<file path="src/rtl/sar_result_reader.sv">
// sar_result_reader: consumer side of the SAR conversion interface.
// Gates the SAR controller ENABLE, edge-detects EOC, captures DOUT and
// buffers results in a first-word-fall-through FIFO. The FIFO feeds a
// valid/ready stream.
// Optional feature: define SAR_READER_AVG_EN to average 2^AVG_LOG2
// conversions per pushed word.
//
// Stream handshake: VALID means DATA_OUT holds the FIFO head. A word is
// consumed at a CLK edge where VALID && READY. VALID never depends on READY,
// and READY while VALID=0 has no effect.
module sar_result_reader #(
  parameter int DEPTH    = 8,
  parameter int CNT_W    = 16
`ifdef SAR_READER_AVG_EN
  ,
  parameter int AVG_LOG2 = 2
`endif
) (
  input  logic                       CLK,
  input  logic                       RST,
  input  logic                       START,
  input  logic                       STOP,
  input  logic                       CONT,
  input  logic [CNT_W-1:0]           NUM_SAMPLES,
  input  logic                       EOC,
  input  logic [0:11]                DOUT,
  output logic                       ADC_ENABLE,
  output logic [11:0]                DATA_OUT,
  output logic                       VALID,
  input  logic                       READY,
  output logic                       BUSY,
  output logic                       BURST_DONE,
  output logic                       OVF,
  output logic [$clog2(DEPTH):0]     LEVEL,
  output logic [1:0]                 dbg_state
);

  localparam int PW = $clog2(DEPTH);
  localparam int LW = PW + 1;

  localparam logic [1:0] ST_IDLE = 2'd0;
  localparam logic [1:0] ST_RUN  = 2'd1;
  localparam logic [1:0] ST_DONE = 2'd2;

  logic [1:0]       state;
  logic [CNT_W-1:0] cnt;
  logic             ovf;
  logic             eoc_d;
  logic [11:0]      din;
  logic             ev;
  logic             push_req;
  logic [11:0]      push_data;
  logic [CNT_W-1:0] target;
  logic [CNT_W:0]   cnt_inc;
  logic             burst_hit;

  logic [11:0]      mem [DEPTH];
  logic [PW-1:0]    wr_ptr;
  logic [PW-1:0]    rd_ptr;
  logic [PW-1:0]    rd_ptr_p1;
  logic [LW-1:0]    level;
  logic [11:0]      data_out;
  logic             full;
  logic             pop;
  logic             push_ok;
  logic             drop;

  // DOUT is declared [0:11] with DOUT[0] as LSB; map bit-for-bit by index
  always_comb begin
    din = '0;
    for (int i = 0; i < 12; i++) din[i] = DOUT[i];
  end

  // Registered copy of EOC for rising-edge detection
  always_ff @(posedge CLK) begin
    if (RST) eoc_d <= 1'b0;
    else     eoc_d <= EOC;
  end

  assign ev = EOC && !eoc_d && (state == ST_RUN);

`ifdef SAR_READER_AVG_EN
  logic [12+AVG_LOG2-1:0] acc;
  logic [12+AVG_LOG2-1:0] acc_sum;
  logic [AVG_LOG2-1:0]    acc_cnt;

  assign acc_sum   = acc + (12+AVG_LOG2)'(din);
  assign push_req  = ev && (&acc_cnt);
  assign push_data = acc_sum[AVG_LOG2 +: 12];

  // Accumulate conversions; a full group is pushed and the sum restarts.
  // STOP drops any partial group, START begins a fresh one.
  always_ff @(posedge CLK) begin
    if (RST) begin
      acc     <= '0;
      acc_cnt <= '0;
    end else if (state == ST_IDLE && START) begin
      acc     <= '0;
      acc_cnt <= '0;
    end else if (state == ST_RUN && STOP) begin
      acc     <= '0;
      acc_cnt <= '0;
    end else if (ev) begin
      if (&acc_cnt) begin
        acc     <= '0;
        acc_cnt <= '0;
      end else begin
        acc     <= acc_sum;
        acc_cnt <= acc_cnt + 1'b1;
      end
    end
  end
`else
  assign push_req  = ev;
  assign push_data = din;
`endif

  // Burst end test uses a widened increment so it never wraps
  assign target    = (NUM_SAMPLES == '0) ? CNT_W'(1) : NUM_SAMPLES;
  assign cnt_inc   = {1'b0, cnt} + (CNT_W+1)'(1);
  assign burst_hit = !CONT && push_req && (cnt_inc >= {1'b0, target});

  assign full    = (level == LW'(DEPTH));
  assign pop     = VALID && READY;
  assign push_ok = push_req && (!full || pop);
  assign drop    = push_req && full && !pop;

  // Control FSM, sample counter and sticky overflow flag
  always_ff @(posedge CLK) begin
    if (RST) begin
      state <= ST_IDLE;
      cnt   <= '0;
      ovf   <= 1'b0;
    end else begin
      case (state)
        ST_IDLE: begin
          if (START) begin
            state <= ST_RUN;
            cnt   <= '0;
            ovf   <= 1'b0;
          end
        end
        ST_RUN: begin
          if (push_req && (cnt != '1)) cnt <= cnt + 1'b1;
          if (drop) ovf <= 1'b1;
          // STOP takes priority over a burst completing on the same edge
          if (STOP)           state <= ST_IDLE;
          else if (burst_hit) state <= ST_DONE;
        end
        ST_DONE: state <= ST_IDLE;
        default: state <= ST_IDLE;
      endcase
    end
  end

  // FIFO storage; contents are don't-care until written
  always_ff @(posedge CLK) begin
    if (push_ok) mem[wr_ptr] <= push_data;
  end

  assign rd_ptr_p1 = rd_ptr + 1'b1;

  // FIFO pointers, occupancy and registered head word
  always_ff @(posedge CLK) begin
    if (RST) begin
      wr_ptr   <= '0;
      rd_ptr   <= '0;
      level    <= '0;
      data_out <= '0;
    end else begin
      if (push_ok) wr_ptr <= wr_ptr + 1'b1;
      if (pop)     rd_ptr <= rd_ptr_p1;
      case ({push_ok, pop})
        2'b10:   level <= level + 1'b1;
        2'b01:   level <= level - 1'b1;
        default: level <= level;
      endcase
      // Head update: an empty FIFO shows the incoming word directly; a pop
      // exposes the next stored word, or the incoming one if it was the last.
      // With nothing to show, the previous word is held.
      if (level == '0) begin
        if (push_ok) data_out <= push_data;
      end else if (pop) begin
        if (level >= LW'(2)) data_out <= mem[rd_ptr_p1];
        else if (push_ok)    data_out <= push_data;
      end
    end
  end

  assign ADC_ENABLE = (state == ST_RUN);
  assign BUSY       = (state != ST_IDLE);
  assign BURST_DONE = (state == ST_DONE);
  assign OVF        = ovf;
  assign VALID      = (level != '0);
  assign LEVEL      = level;
  assign DATA_OUT   = data_out;
  assign dbg_state  = state;

endmodule

</file>
<file path="config.mk">
export PLATFORM = ihp-sg13g2
export DESIGN_NAME = sar_result_reader
export DESIGN_NICKNAME = d
export VERILOG_FILES = /design/src/rtl/sar_result_reader.sv
export SDC_FILE = /design/constraint.sdc
export NUM_CORES = 1
export LEC_CHECK = 0
export BUFFER_PORTS_ARGS = -buffer_cell sg13g2_buf_4
export CAP_MARGIN = 25
export CORE_ASPECT_RATIO = 0.9
export CORE_MARGIN = 20
export CORE_UTILIZATION = 45
export DETAILED_ROUTE_END_ITERATION = 10
export PLACE_DENSITY = 0.6
export SLEW_MARGIN = 15
export SYNTH_ARGS = -nofsm -noshare
export SYNTH_HDL_FRONTEND = slang
export SYNTH_SLANG_ARGS = --single-unit
</file>
<file path="constraint.sdc">
create_clock -name CLK -period 2.5 [get_ports CLK]
set_clock_uncertainty 0.15 [all_clocks]
set_input_delay 0.5 -clock CLK [delete_from_list [all_inputs] [get_ports CLK]]
set_output_delay 0.5 -clock CLK [all_outputs]
set_load 0.05 [all_outputs]
</file>
# ---- Word level (Yosys, flattened, before mapping)
# Memory sizes are Yosys's and may differ from the RTL's.
# Index checks and enable logic that the tools add are counted.
dict set report classes {
  eq_ne 10
  n_reduce_logical 25
  add_sub_neg 6
  muxes 18
  order_cmp 2
}
# cell count
set op_table {}
lappend op_table {{12-bit 2-to-1 mux} 4}
lappend op_table {{16-bit 2-to-1 mux} 3}
lappend op_table {{16-bit case mux with 2 select lines} 1}
lappend op_table {{16-bit by 1-bit adder with 17-bit output (second input constant)} 1}
lappend op_table {{17-bit by 16-bit >= comparator with 1-bit output} 1}
lappend op_table {{16-bit by 1-bit adder with 16-bit output (second input constant)} 1}
lappend op_table {{16-bit zero test} 1}
lappend op_table {{16-bit inequality test (second input constant)} 1}
lappend op_table {{1-bit logical AND} 9}
lappend op_table {{4-bit case mux with 2 select lines} 1}
lappend op_table {{2-bit nonzero test} 4}
lappend op_table {{3-bit by 1-bit adder with 3-bit output (second input constant)} 2}
lappend op_table {{2-bit 2-to-1 mux} 3}
lappend op_table {{3-bit AND reduction} 2}
lappend op_table {{4-bit by 1-bit adder with 4-bit output (second input constant)} 1}
lappend op_table {{2-bit by 1-bit == test with 1-bit output (second input constant)} 2}
lappend op_table {{2-bit == test (second input constant)} 2}
lappend op_table {{4-bit == test (second input constant)} 1}
lappend op_table {{4-bit by 2-bit >= comparator with 1-bit output (second input constant)} 1}
lappend op_table {{1-bit zero test} 4}
lappend op_table {{4-bit zero test} 1}
lappend op_table {{1-bit 2-to-1 mux} 4}
lappend op_table {{2-bit by 1-bit inequality test with 1-bit output (second input constant)} 2}
lappend op_table {{2-bit case mux with 2 select lines} 1}
lappend op_table {{other kinds (8)} 8}
dict set report totals {
  register_bits 42
  mem_count 1
  inputBits 35
  elab_cells 70
  output_inout_bits 23
  ramBits 96
}
# name words word_bits rd rd_clocked_by_memory_dff wr line
set mem_list {}
lappend mem_list {mem 8 12 1 0 1 57} ;# logic [11:0] mem [DEPTH];

# ---- Depth between registers and ports, before layout
# Gate-level depths: netlist of the first run.
dict set report logic_depth {
  word_depth 8
  mapped_depth 13
  depth_no_buf 9
}

# ---- Worst setup path after synthesis of the first run
# No wires, ideal clock.
dict set report synth_timing {
  path_kind {register -> register}
  from {register state[0], in the netlist dbg_state[0]}
  to {memory mem[2][10]}
  n_path_buf 4
  slack_ps 437
  path_stages_with_launch 11
  period_less_slack_ps 2063
  t_arrival_ps 1791
  setup_time_ps 122
  required_time_ps 2228
  path_cell_list {dfrbpq_1 > nand2b_1 > buf_2 > inv_1 > nand3b_1 > buf_2 > or2_1 > buf_1 > nor4_1 > buf_2 > mux2_1}
}
dict set report synth_between {
  elab_chain_cells 5
}
# element line
set synth_rtl {}
lappend synth_rtl {{start: declaration} 45} ;# logic [1:0] state;
lappend synth_rtl {{start signal: assignment} 131} ;# state <= ST_IDLE;
lappend synth_rtl {{start signal: assignment} 138} ;# state <= ST_RUN;
lappend synth_rtl {{start signal: assignment} 147} ;# if (STOP) state <= ST_IDLE;
lappend synth_rtl {{2-bit by 1-bit == test with 1-bit output} -}
lappend synth_rtl {{via ADC_ENABLE} 27} ;# output logic ADC_ENABLE,
lappend synth_rtl {{1-bit logical AND} 80} ;# assign ev = EOC && !eoc_d && (state == ST_RUN);
lappend synth_rtl {{1-bit logical AND} 125} ;# assign push_ok = push_req && (!full || pop);
lappend synth_rtl {{1-bit 2-to-1 mux} 158} ;# if (push_ok) mem[wr_ptr] <= push_data;
lappend synth_rtl {{1-bit 2-to-1 mux (not written as such)} 158}
lappend synth_rtl {{end: declaration} 57}
# The timed path passes the listed nets, and every way through them passes these cells.

# ---- Final worst setup path of the first run
dict set report layout_timing {
  from {register cnt[3]}
  to {register cnt[3]}
}
dict set report layout_between {
  elab_chain_cells 4
  word_cells_on_any_way 7
  classes_between {1 x add/sub; 2 x eq/ne; 2 x mux; 2 x reduce/logical}
}
# element line
set layout_rtl {}
lappend layout_rtl {{start: declaration} 46} ;# logic [CNT_W-1:0] cnt;
lappend layout_rtl {{start signal: assignment} 144} ;# if (push_req && (cnt != '1)) cnt <= cnt + 1'b1;
lappend layout_rtl {{branches (longest 4 deep; another with 16-bit by 1-bit adder with 16-bit output)} -}
# Several ways; the timed one is not identified. The select of a mux whose other input is x is not followed.
# A chain may end at the register's enable or synchronous reset.

==> results of run 1 <==
## logic make-up after synthesis
group / Yosys count
AO/OA/AOI/OAI: 118
flip-flops: 138
AND/OR/NAND/NOR: 211
XOR/XNOR: 12
multiplexers: 135
buffers and inverters: 94
other: 1
## per-layer routing
layer   vias to the layer above  wire [um]  global-route usage, %
Metal5                        -          0                      0
Metal4                        0        423                      0
Metal2                     2607      13420                  18.41
Metal3                       94      12480                  13.19
Metal1                     3037          -                      -
## area by class of cell
| cell class | instances | area (sq um) |
|---|---|---|
| Fill cell | 1576 | 12820 |
| Inverter | 22 | 119.8 |
| Timing Repair Buffer | 125 | 1344 |
| Multi-Input combinational cell | 476 | 6202 |
| Sequential cell | 138 | 6760 |
| Clock inverter | 10 | 54.43 |
| Tie cell | 138 | 1002 |
| Clock buffer | 49 | 1504 |
## placed cells by master (no fill, tap or decap), types with 6 or more instances in the layout
| cell type | Yosys | layout |
|---|---|---|
| a21o_1 | 6 | 6 |
| a21oi_1 | 27 | 27 |
| a221oi_1 | 11 | 11 |
| a22oi_1 | 29 | 29 |
| and4_1 | 6 | 6 |
| buf_1 | 54 | 58 |
| buf_16 | 0 | 16 |
| buf_2 | 14 | 9 |
| buf_4 | 1 | 58 |
| buf_8 | 3 | 33 |
| dfrbpq_1 | 138 | 138 |
| inv_1 | 22 | 32 |
| mux2_1 | 111 | 111 |
| mux4_1 | 24 | 24 |
| nand2_1 | 33 | 33 |
| nand2b_1 | 16 | 16 |
| nand3_1 | 18 | 18 |
| nand4_1 | 13 | 13 |
| nor2_1 | 61 | 61 |
| nor2b_1 | 15 | 15 |
| nor3_1 | 13 | 13 |
| nor4_1 | 11 | 11 |
| o21ai_1 | 44 | 44 |
| or2_1 | 6 | 6 |
| tiehi | 1 | 138 |
| xnor2_1 | 8 | 8 |
## worst max-delay path, delay by kind of cell, from the launching register on
kind,cells,cell delay (ns)
AO/OA/AOI/OAI,3,0.31
AND/OR/NAND/NOR,5,1.12
flip-flops,1,0.26
buffers and inverters,2,0.28
## worst min-delay path by stage
stage | endpoint | slack (ns)
floorplan | mem[3][0] | 0.15
global placement | OVF | 0.16
detailed placement | mem[3][4] | 0.16
CTS | dbg_state[0] | 0.12
global route | dbg_state[0] | 0.13
finish | cnt[15] | 0.14
## metrics by stage
step           cells  hold WS (ns)
6_report         958        0.1415
5_1_grt          958        0.1264
4_1_cts          958        0.1230
3_5_place_dp     899        0.1592
3_3_place_gp     899        0.1573
2_1_floorplan    846        0.1485
## flip-flops by register name, summed over array words and instances, names as in the netlist
register,cells
mem,96
cnt,16
DATA_OUT,12
LEVEL,4
rd_ptr,3
wr_ptr,3
dbg_state,2
OVF,1
eoc_d,1
## power groups by stage
stage / Clock [W] / Combinational (W) / Sequential [W]
after global placement: 0 / 0.000411 / 0.00323
final: 0.00270 / 0.000421 / 0.00321
after floorplan: 0 / 0.000281 / 0.00324
after CTS: 0.00273 / 0.000419 / 0.00321
after detailed placement: 0 / 0.000417 / 0.00323
after global routing: 0.00284 / 0.000460 / 0.00322
==> metrics.md, run 1 <==
| Metric | Value |
|---|---|
| Total Routed Length | between 20000 and 30000 um |
| Net Sw Power | 0.001049 W |
| Skew-Pair Late Insertion Delay | ~0.37 ns |
| Cell Chain, Critical Path | nand4_1, buf_2, buf_2, nor4_2, and2_1, a21oi_2, nor2b_1, a21o_1, a22oi_1, nor2_1 |
| Flops & latches, synth | approximately 140 |
| Reg2reg setup slack | roughly 0.25 ns |
| HPWL after detailed placement | between 15000 and 20000 um |
| Fin worst setup slack | around 0.25 ns |
| Seq/Total Area, Yosys | between 40% and 50% |
| Leakage | roughly 910 nW |
| Cell Area, Placed | approximately 15000 sq um |
| Worst Setup End Kind | register |
| Initial antenna violation count | 0 |
| Final Cycle Share | around nine tenths |
| Largest net degree at the start of global routing | 17 |
| CTS tree | built |
| Die width | around 220 um |
| WS Path Type | reg -> reg |
| Pins over their fanout limit | 1 |
| Overall Power | roughly 0.0063 W |
| Sequential group share of total power | slightly above 50% |
| Synth area leaders | dfrbpq_1 49%, mux2_1 15%, mux4_1 6.7%, nor2_1 3.2%, o21ai_1 2.9% |
| Xor and xnor area share after synthesis | 1.272% |
| Switching share of total power | about 17% |
| Hold buffer count at cts | 0 |
| HP Class | in -> reg |
| Critical-path top delay cell | nor4_2 |
| CP Max Fanout | 8 |
| Row count | between 40 and 50 |
| Initial Utilization | 45.95% |
| Die Ht | between 200 and 250 um |
| Final hold vios | 0 |
| RSZ-0062 raised after global routing | false |
| Main synth FF type | dfrbpq_1 |
| Sink Count | approximately 140 |
| Clk buf depth | 3 |
| Yosys warnings | 1 |
| Global-route wire length before repair | 41360 um |
| # Taps | 0 |
| Failing checks | max-fanout violations |
| CORE AREA | 29800 sq um |
| Hold depth | 2 |
| Post-DRT Antenna Nets | 0 |
| Post-synth top area share | between 40% and 50% |
| Pre-antenna DRT Iters | 4 |
| Peak supply drop | between 4 and 5 mV |
| Vias | roughly 5.7k |
| Antenna cells | 0 |
| CP startpoint kind | register |
| Worst reg-to-reg path cell count | 10 |
| Post-synthesis simple-gate area fraction | between 10 and 15% |
| Internal power | between 0.005 and 0.006 W |
| Num CTS Buffers | 49 |
| Final Util | a little under three fifths |
| Post-CTS Setup Repair Bufs | 0 |
| CP arrival | ~2.4 ns |
| Design Area, Final | roughly 17000 sq um |
| Hold Path Origin | RST |
| Slew @ Worst Pin | roughly 0.47 ns |
| Worst Setup EP | cnt[3] |
| Post-synth top area cell | dfrbpq_1 |
| Routed len/inst | around 27 um |
| Synth cell types | 35 |
| Cts repair resizes | 0 |
| DIE AREA | roughly 46000 sq um |
| Final Slew Violations | 0 |
| Compound-gate portion of the synthesized area | 8.831% |
| Synth Instances | 709 |
| Place WS | 0.2102 ns |
| GR Overflow Total | 0 |
| PortBufs | 57 |
| Top-count cell post-synth | dfrbpq_1 |
| RD Place Congestion | 0.5082 |
| Nets | about 1000 |
| CTS H-tree depth | 5 |
| Post-synthesis mux area share | between 20% and 30% |
| DRC Markers | 0 |
| Clock transition at path regs | about 0.020 ns |
| Cell mode on critical path | buf_2 |
| Max cap viols | 0 |
| Status | complete, but fails checks |
| Clk root buf | buf_8 |
| Final Setup Violations | 0 |
| Layout cell share with drive strength beyond 1 | between 10% and 20% |
| CP Launch Point | cnt[3] |
| WP data required | 2.59 ns |
| Area Overhead vs Synth | 24.05% |
| Setup TNS | 0 ns |
| R2R Path Start | cnt[3] |
| Worst r2r dst | cnt[3] |
| Post-synth top cells | 138 x dfrbpq_1, 111 x mux2_1, 61 x nor2_1, 54 x buf_1, 44 x o21ai_1 |
| Via-to-Cell Ratio | ~6 |
| IO Count | a little under 60 |
| Period minus WS final | roughly 2.3 ns |
| Comb pwr share | approximately 6.6% |
| Clock share of power | a little over two fifths |
| Tot GR Track Use | under 10% |
| Mean Syn Cell Area | a little under 20 sq um |
| Vias in the first global route | approximately 6.1k |
| Main combinational cell family by area after synthesis | multiplexers |
| Synthesized area | around 14000 sq um |
| P per Cell Area | between 300 and 400 nW/um^2 |
| Max incr delay on CP | 0.32 ns |
| Initial DRC Count | 336 |
| Slew Limit Headroom | about four fifths |
| Max Clk Rate | 444.0 MHz |
No activity file was read; power rests on OpenSTA's default activity.
==> run 2, diff against run 1 <==
--- a/config.mk
+++ b/config.mk
@@ -11,7 +11,6 @@
 export CORE_MARGIN = 20
 export CORE_UTILIZATION = 45
 export DETAILED_ROUTE_END_ITERATION = 10
-export PLACE_DENSITY = 0.6
 export SLEW_MARGIN = 15
 export SYNTH_ARGS = -nofsm -noshare
 export SYNTH_HDL_FRONTEND = slang
==> run 2 against run 1 <==
Net effect: the run still ends with max-fanout violations unresolved; cell area about the same; core utilization rose by 0.055 points; sequential share of layout area about the same; clock power about the same; critical path depth fell by 1; die area stayed put; non-clock buffer count did not move; sequential cell count did not move; first-iteration DRC count up 4.2%; fmax up 0.94%; largest cell class unchanged.
==> metrics.md, run 2 (same netlist as run 1, synthesis figures left out) <==
| Metric | Value |
|---|---|
| Antenna cells | 0 (unchanged) |
| Final hold vios | 0 (unchanged) |
| WS Path Type | reg -> reg |
| Design Area, Final | 17000 sq um (about the same) |
| Layout cell share with drive strength beyond 1 | 12.42% (-0.21 points) |
| HP Class | in -> reg |
| Vias | 5864 (+2.2%) |
| Largest reg by FF count | mem |
| Fin worst setup slack | 0.2686 ns (+0.02106 ns) |
| Skew-Pair Late Insertion Delay | 0.37 ns (about the same) |
| Pins over their fanout limit | 1 (unchanged) |
| Sequential group share of total power | 50.6% (about the same) |
| Cell Area, Placed | 15440 sq um (+0.11%) |
| Internal power | 0.005283 W (about the same) |
| P per Cell Area | 373.3 nW/um^2 (+0.16%) |
| Die width | 223.9 um (unchanged) |
| Clk root buf | buf_8 |
| Final Slew Violations | 0 (unchanged) |
| RD Place Congestion | 0.4949 (-2.6%) |
| Final Cycle Share | 89.26% (-0.84 points) |
| Failing checks | max-fanout violations |
| Cts repair resizes | 0 (unchanged) |
| Via-to-Cell Ratio | 6.121 (+2.2%) |
| Largest net degree at the start of global routing | 17 (unchanged) |
| Slew @ Worst Pin | 0.4625 ns (-0.002953 ns) |
| Setup TNS | 0 ns (unchanged) |
| Slew Limit Headroom | 81.55% (+0.12 points) |
| IO Count | 58 (unchanged) |
| RSZ-0062 raised after global routing | false |
| Clk buf depth | 3 (unchanged) |
| Most frequent cells in the layout | 138 x dfrbpq_1, 138 x tiehi, 111 x mux2_1, 61 x nor2_1, 60 x buf_1 |
| CTS H-tree depth | 5 (unchanged) |
| Routed len/inst | 27.80 um (+1.2%) |
| Pre-antenna DRT Iters | 4 (unchanged) |
| DRC Markers | 0 (unchanged) |
| WP data required | 2.59 ns (about the same) |
| Switching share of total power | 16.76% (+0.20 points) |
| Vias in the first global route | 6205 (+0.94%) |
| Max Clk Rate | 448.1 MHz (+0.94%) |
| Area Overhead vs Synth | 24.17% (about the same) |
| CTS tree | built |
| CP startpoint kind | register |
| Initial DRC Count | 350 (+4.2%) |
| Leakage | 911.1 nW (+0.64%) |
| Hold_ws | 0.1481 ns (+0.006620 ns) |
| Net Sw Power | 0.001064 W (+1.5%) |
| HPWL after detailed placement | 20250 um (+2.5%) |
| Place WS | 0.3112 ns (+0.1010 ns) |
| Period minus WS final | 2.231 ns (-0.02106 ns) |
| Total Routed Length | 26630 um (+1.2%) |
| Global-route wire length before repair | 41540 um (+0.44%) |
| Worst Setup End Kind | register |
| GR Overflow Total | 0 (unchanged) |
| CP Max Fanout | 8 (unchanged) |
| PortBufs | 57 (unchanged) |
| Number of flip-flops in the largest register | 96 (unchanged) |
| Comb pwr share | 6.7% (about the same) |
| # Taps | 0 (unchanged) |
| Row count | 43 (unchanged) |
| Clock share of power | 42.8% (about the same) |
| Initial Utilization | 45.95% (unchanged) |
| Hold buffer count at cts | 0 (unchanged) |
| Die Ht | 205.5 um (unchanged) |
| Final Setup Violations | 0 (unchanged) |
| CORE AREA | 29800 sq um (unchanged) |
| Max cap viols | 0 (unchanged) |
| Post-DRT Antenna Nets | 0 (unchanged) |
| Tot GR Track Use | 7.730% (-0.023 points) |
| Num CTS Buffers | 49 (unchanged) |
| Filler cell count | 1550 (-1.6%) |
| Initial antenna violation count | 0 (unchanged) |
| CP arrival | 2.32 ns (-0.03 ns) |
| Peak supply drop | 9.822 mV (+120%) |
| Sink Count | 138 (unchanged) |
| Status | complete, but fails checks |
| Post-CTS Setup Repair Bufs | 0 (unchanged) |
| Nets | 985 (unchanged) |
| Clock transition at path regs | 0.02 ns (about the same) |
| DIE AREA | 46000 sq um (unchanged) |
## run 2: power by group through the flow
| stage | combinational, W | sequential (W) | clock, W |
|---|---|---|---|
| final | 0.000424 | 0.00321 | 0.00271 |
| after global routing | 0.000461 | 0.00322 | 0.00284 |
| after global placement | 0.000411 | 0.00323 | 0 |
| after detailed placement | 0.000419 | 0.00323 | 0 |
| after CTS | 0.000422 | 0.00321 | 0.00274 |
| after floorplan | 0.000281 | 0.00324 | 0 |
## run 2: path summary, 6_finish.rpt
| kind | cells after the start | start | end | slack (ns) |
|---|---|---|---|---|
| max | 9 | cnt[3] | cnt[3] | 0.27 |
| min | 2 | RST | dbg_state[0] | 0.15 |
| max reg2reg | 9 | cnt[3] | cnt[3] | 0.27 |
| min reg2reg | 2 | cnt[10] | cnt[10] | 0.17 |
## run 2: worst max-delay path: stages (launching register included)
cell and delay (ns):
dfrbpq_1 0.27, nand4_1 0.21, buf_1 0.21, nor4_2 0.36, and2_1 0.21, a21oi_2 0.08
nor2b_1 0.30, a21o_1 0.16, a22oi_1 0.07, nor2_1 0.07
## run 2: area by class of cell
class,count,area (sq um),area share (%)
Sequential cell,138,6760,39.76
Multi-Input combinational cell,476,6202,36.47
Clock buffer,49,1504,8.846
Timing Repair Buffer,125,1361,8.003
Tie cell,138,1002,5.891
Inverter,22,119.8,0.7043
Clock inverter,10,54.43,0.3201
## run 2: stage by stage
step	instances	utilization [%]	power, W
floorplan	846	-	0.003518
global placement	899	51.82	0.003637
detailed placement	899	51.82	0.003651
CTS	958	57.05	0.006368
global route	958	57.05	0.006517
finish	958	57.05	0.006348
## run 2: routing by layer
metal | up-vias | GRT usage [%] | wire length (um)
Metal5 | - | 0 | 7
Metal4 | 2 | 0 | 451
Metal3 | 102 | 12.56 | 12050
Metal2 | 2725 | 19.13 | 14120
Metal1 | 3035 | - | -
==> run 3, diff against run 2 <==
==> constraint.sdc (replaced) <==
create_clock -name CLK -period 2.4 [get_ports CLK]
set_clock_uncertainty 0.15 [all_clocks]
set_input_delay 0.48 -clock CLK [delete_from_list [all_inputs] [get_ports CLK]]
set_output_delay 0.48 -clock CLK [all_outputs]
set_load 0.05 [all_outputs]
==> run 3 against run 2 <==
Net effect: the run still ends with max-fanout violations unresolved; clock power increased by 4%; sequential cell count unchanged; sequential share of layout area decreased by 0.10 points; cell area increased by 0.26%; combinational power increased by 4%; final cell count increased by 0.42%; total power increased by 3.9%; sequential power increased by 4%; setup slack got worse by 0.015 ns; core utilization increased by 0.15 points; first-iteration DRC count decreased by 12%; critical path depth increased by 1; largest power group unchanged.
==> metrics.md, run 3 (same netlist as run 1, synthesis figures left out) <==
| Metric | Value |
|---|---|
| Hold buffer count at cts | 0 (unchanged) |
| Sink of the worst hold path | dbg_state[0] |
| Hold Path Origin | RST |
| WP data required | 2.49 ns (-0.10 ns) |
| Slew Limit Headroom | 74.33% (-7.2 points) |
| Tot GR Track Use | 7.682% (-0.048 points) |
| Filler cell count | 1537 (-0.84%) |
| Row count | 43 (unchanged) |
| Multi-input gate area | 6202 sq um (unchanged) |
| Antenna cells | 0 (unchanged) |
| Max Clk Rate | 465.9 MHz (+4.0%) |
| Die Ht | 205.5 um (unchanged) |
| Most frequent cells in the layout | 138 x dfrbpq_1, 138 x tiehi, 111 x mux2_1, 66 x buf_1, 61 x nor2_1 |
| Largest net degree at the start of global routing | 17 (unchanged) |
| Via-to-Cell Ratio | 6.089 (-0.52%) |
| Max incr delay on CP | 0.26 ns (-0.10 ns) |
| Cell Area, Placed | 15490 sq um (+0.28%) |
| Post-CTS Setup Repair Bufs | 0 (unchanged) |
| Leakage | 910.6 nW (about the same) |
| Vias | 5858 (-0.10%) |
| IO Count | 58 (unchanged) |
| Pins over their fanout limit | 1 (unchanged) |
| Peak supply drop | 8.922 mV (-9.2%) |
| Final Cycle Share | 89.43% (+0.18 points) |
| CP Max Fanout | 8 (unchanged) |
| Clk buf depth | 3 (unchanged) |
| Initial antenna violation count | 0 (unchanged) |
| Clk root buf | buf_8 |
| Initial Utilization | 45.95% (unchanged) |
| Pre-antenna DRT Iters | 4 (unchanged) |
| Sequential Area | 6760 sq um (unchanged) |
| Final Slew Violations | 0 (unchanged) |
| Failing checks | max-fanout violations |
| WP buf/inv | 2 (+1) |
| Cell Chain, Critical Path | nand4_1, buf_1, buf_1, nor3_2, o21ai_1, a21o_1, a221oi_1, a22oi_1, o21ai_1, a21oi_1 |
| DRC Markers | 0 (unchanged) |
| Cts repair resizes | 0 (unchanged) |
| Critical-path top delay cell | nor3_2 |
| Area Overhead vs Synth | 24.49% |
| Worst Setup End Kind | register |
| DIE AREA | 46000 sq um (unchanged) |
| Nets | 989 (+0.41%) |
| RD Place Congestion | 0.4964 (+0.30%) |
| R2R Path Start | cnt[3] |
| Metal3 routed WL | 11750 um (-2.5%) |
| CP arrival | 2.24 ns (-0.08 ns) |
| Status | complete, but fails checks |
| Setup TNS | 0 ns (unchanged) |
| Worst reg-to-reg path cell count | 10 (+1) |
| HP Class | in -> reg |
| CTS H-tree depth | 5 (unchanged) |
| CTS tree | built |
| Skew-Pair Late Insertion Delay | 0.37 ns (about the same) |
| CP top delay family | compound AO/OA/AOI/OAI gates |
| Final hold vios | 0 (unchanged) |
| Num CTS Buffers | 49 (unchanged) |
| Period minus WS final | 2.146 ns (-0.08503 ns) |
| # Taps | 0 (unchanged) |
| Max cap viols | 0 (unchanged) |
| Routed Metal2 length | 14260 um (+0.98%) |
| Reg2reg setup slack | 0.25 ns (about the same) |
| CP Launch Point | cnt[3] |
| Slew @ Worst Pin | 0.6436 ns (+0.1811 ns) |
| CORE AREA | 29800 sq um (unchanged) |
| Sink Count | 138 (unchanged) |
| Final Setup Violations | 0 (unchanged) |
| Worst r2r dst | dbg_state[0] |
| Initial DRC Count | 308 (-12%) |
| HPWL after detailed placement | 20010 um (-1.2%) |
| Routed len/inst | 27.46 um (-1.2%) |
| WS Path Type | reg -> reg |
| Clock transition at path regs | 0.02 ns (about the same) |
| Post-DRT Antenna Nets | 0 (unchanged) |
| Hold depth | 2 (unchanged) |
| Metal4 routed WL | 394 um (-13%) |
| Largest reg by FF count | mem |
| Number of flip-flops in the largest register | 96 (unchanged) |
| Vias in the first global route | 6073 (-2.1%) |
| GR Overflow Total | 0 (unchanged) |
| RSZ-0062 raised after global routing | false |
| CP startpoint kind | register |
| PortBufs | 57 (unchanged) |
| Die width | 223.9 um (unchanged) |
| Global-route wire length before repair | 41030 um (-1.2%) |
| Total Routed Length | 26410 um (-0.83%) |
| P per Cell Area | 386.8 nW/um^2 (+3.6%) |
| Layout cell share with drive strength beyond 1 | 12.16% (-0.26 points) |
| Design Area, Final | 17050 sq um (+0.26%) |
| Overall Power | 0.006593 W (+3.9%) |
-- run 3: cell types whose count changed in the layout (fill, tap and decap cells not counted), sizes merged --
cell	delta
buf	+4
-- run 3: worst max path at each step --
stage	cells after the start	slack [ns]	endpoint
2_1_floorplan	10	0.34	mem[2][10]
3_3_place_gp	10	0.22	dbg_state[0]
3_5_place_dp	10	0.24	dbg_state[0]
4_1_cts	10	0.31	dbg_state[0]
5_1_grt	10	0.12	dbg_state[0]
6_report	10	0.25	dbg_state[0]
-- run 3: layout make-up --
cell class,count,area share [%]
inverters,22,0.7025
clock buffers,49,8.824
tie cells,138,5.875
multi-input cells,476,36.38
flip-flops and latches,138,39.66
repair buffers,129,8.238
clock inverters,10,0.3193
-- run 3: where the power goes --
part           switching, W  internal, W
sequential        0.0000521      0.00329
clock              0.000824      0.00199
combinational      0.000213     0.000226
-- run 3: routing by layer --
layer   up-vias  track usage (%)  share of wire (%)
Metal1     3049                -                  -
Metal2     2714            18.92                 54
Metal3       92            12.55                 44
Metal4        3                0                1.5
Metal5        -                0              0.027
-- run 3: metrics by stage --
step / std cells / hold slack [ns] / util (%) / setup slack, ns
6_report: 962 / 0.1124 / 57.20 / 0.2536
5_1_grt: 962 / 0.08586 / 57.20 / 0.1180
4_1_cts: 962 / 0.08857 / 57.20 / 0.3065
3_5_place_dp: 903 / 0.1595 / 51.97 / 0.2380
3_3_place_gp: 903 / 0.1580 / 51.97 / 0.2217
2_1_floorplan: 846 / 0.1485 / - / 0.3372
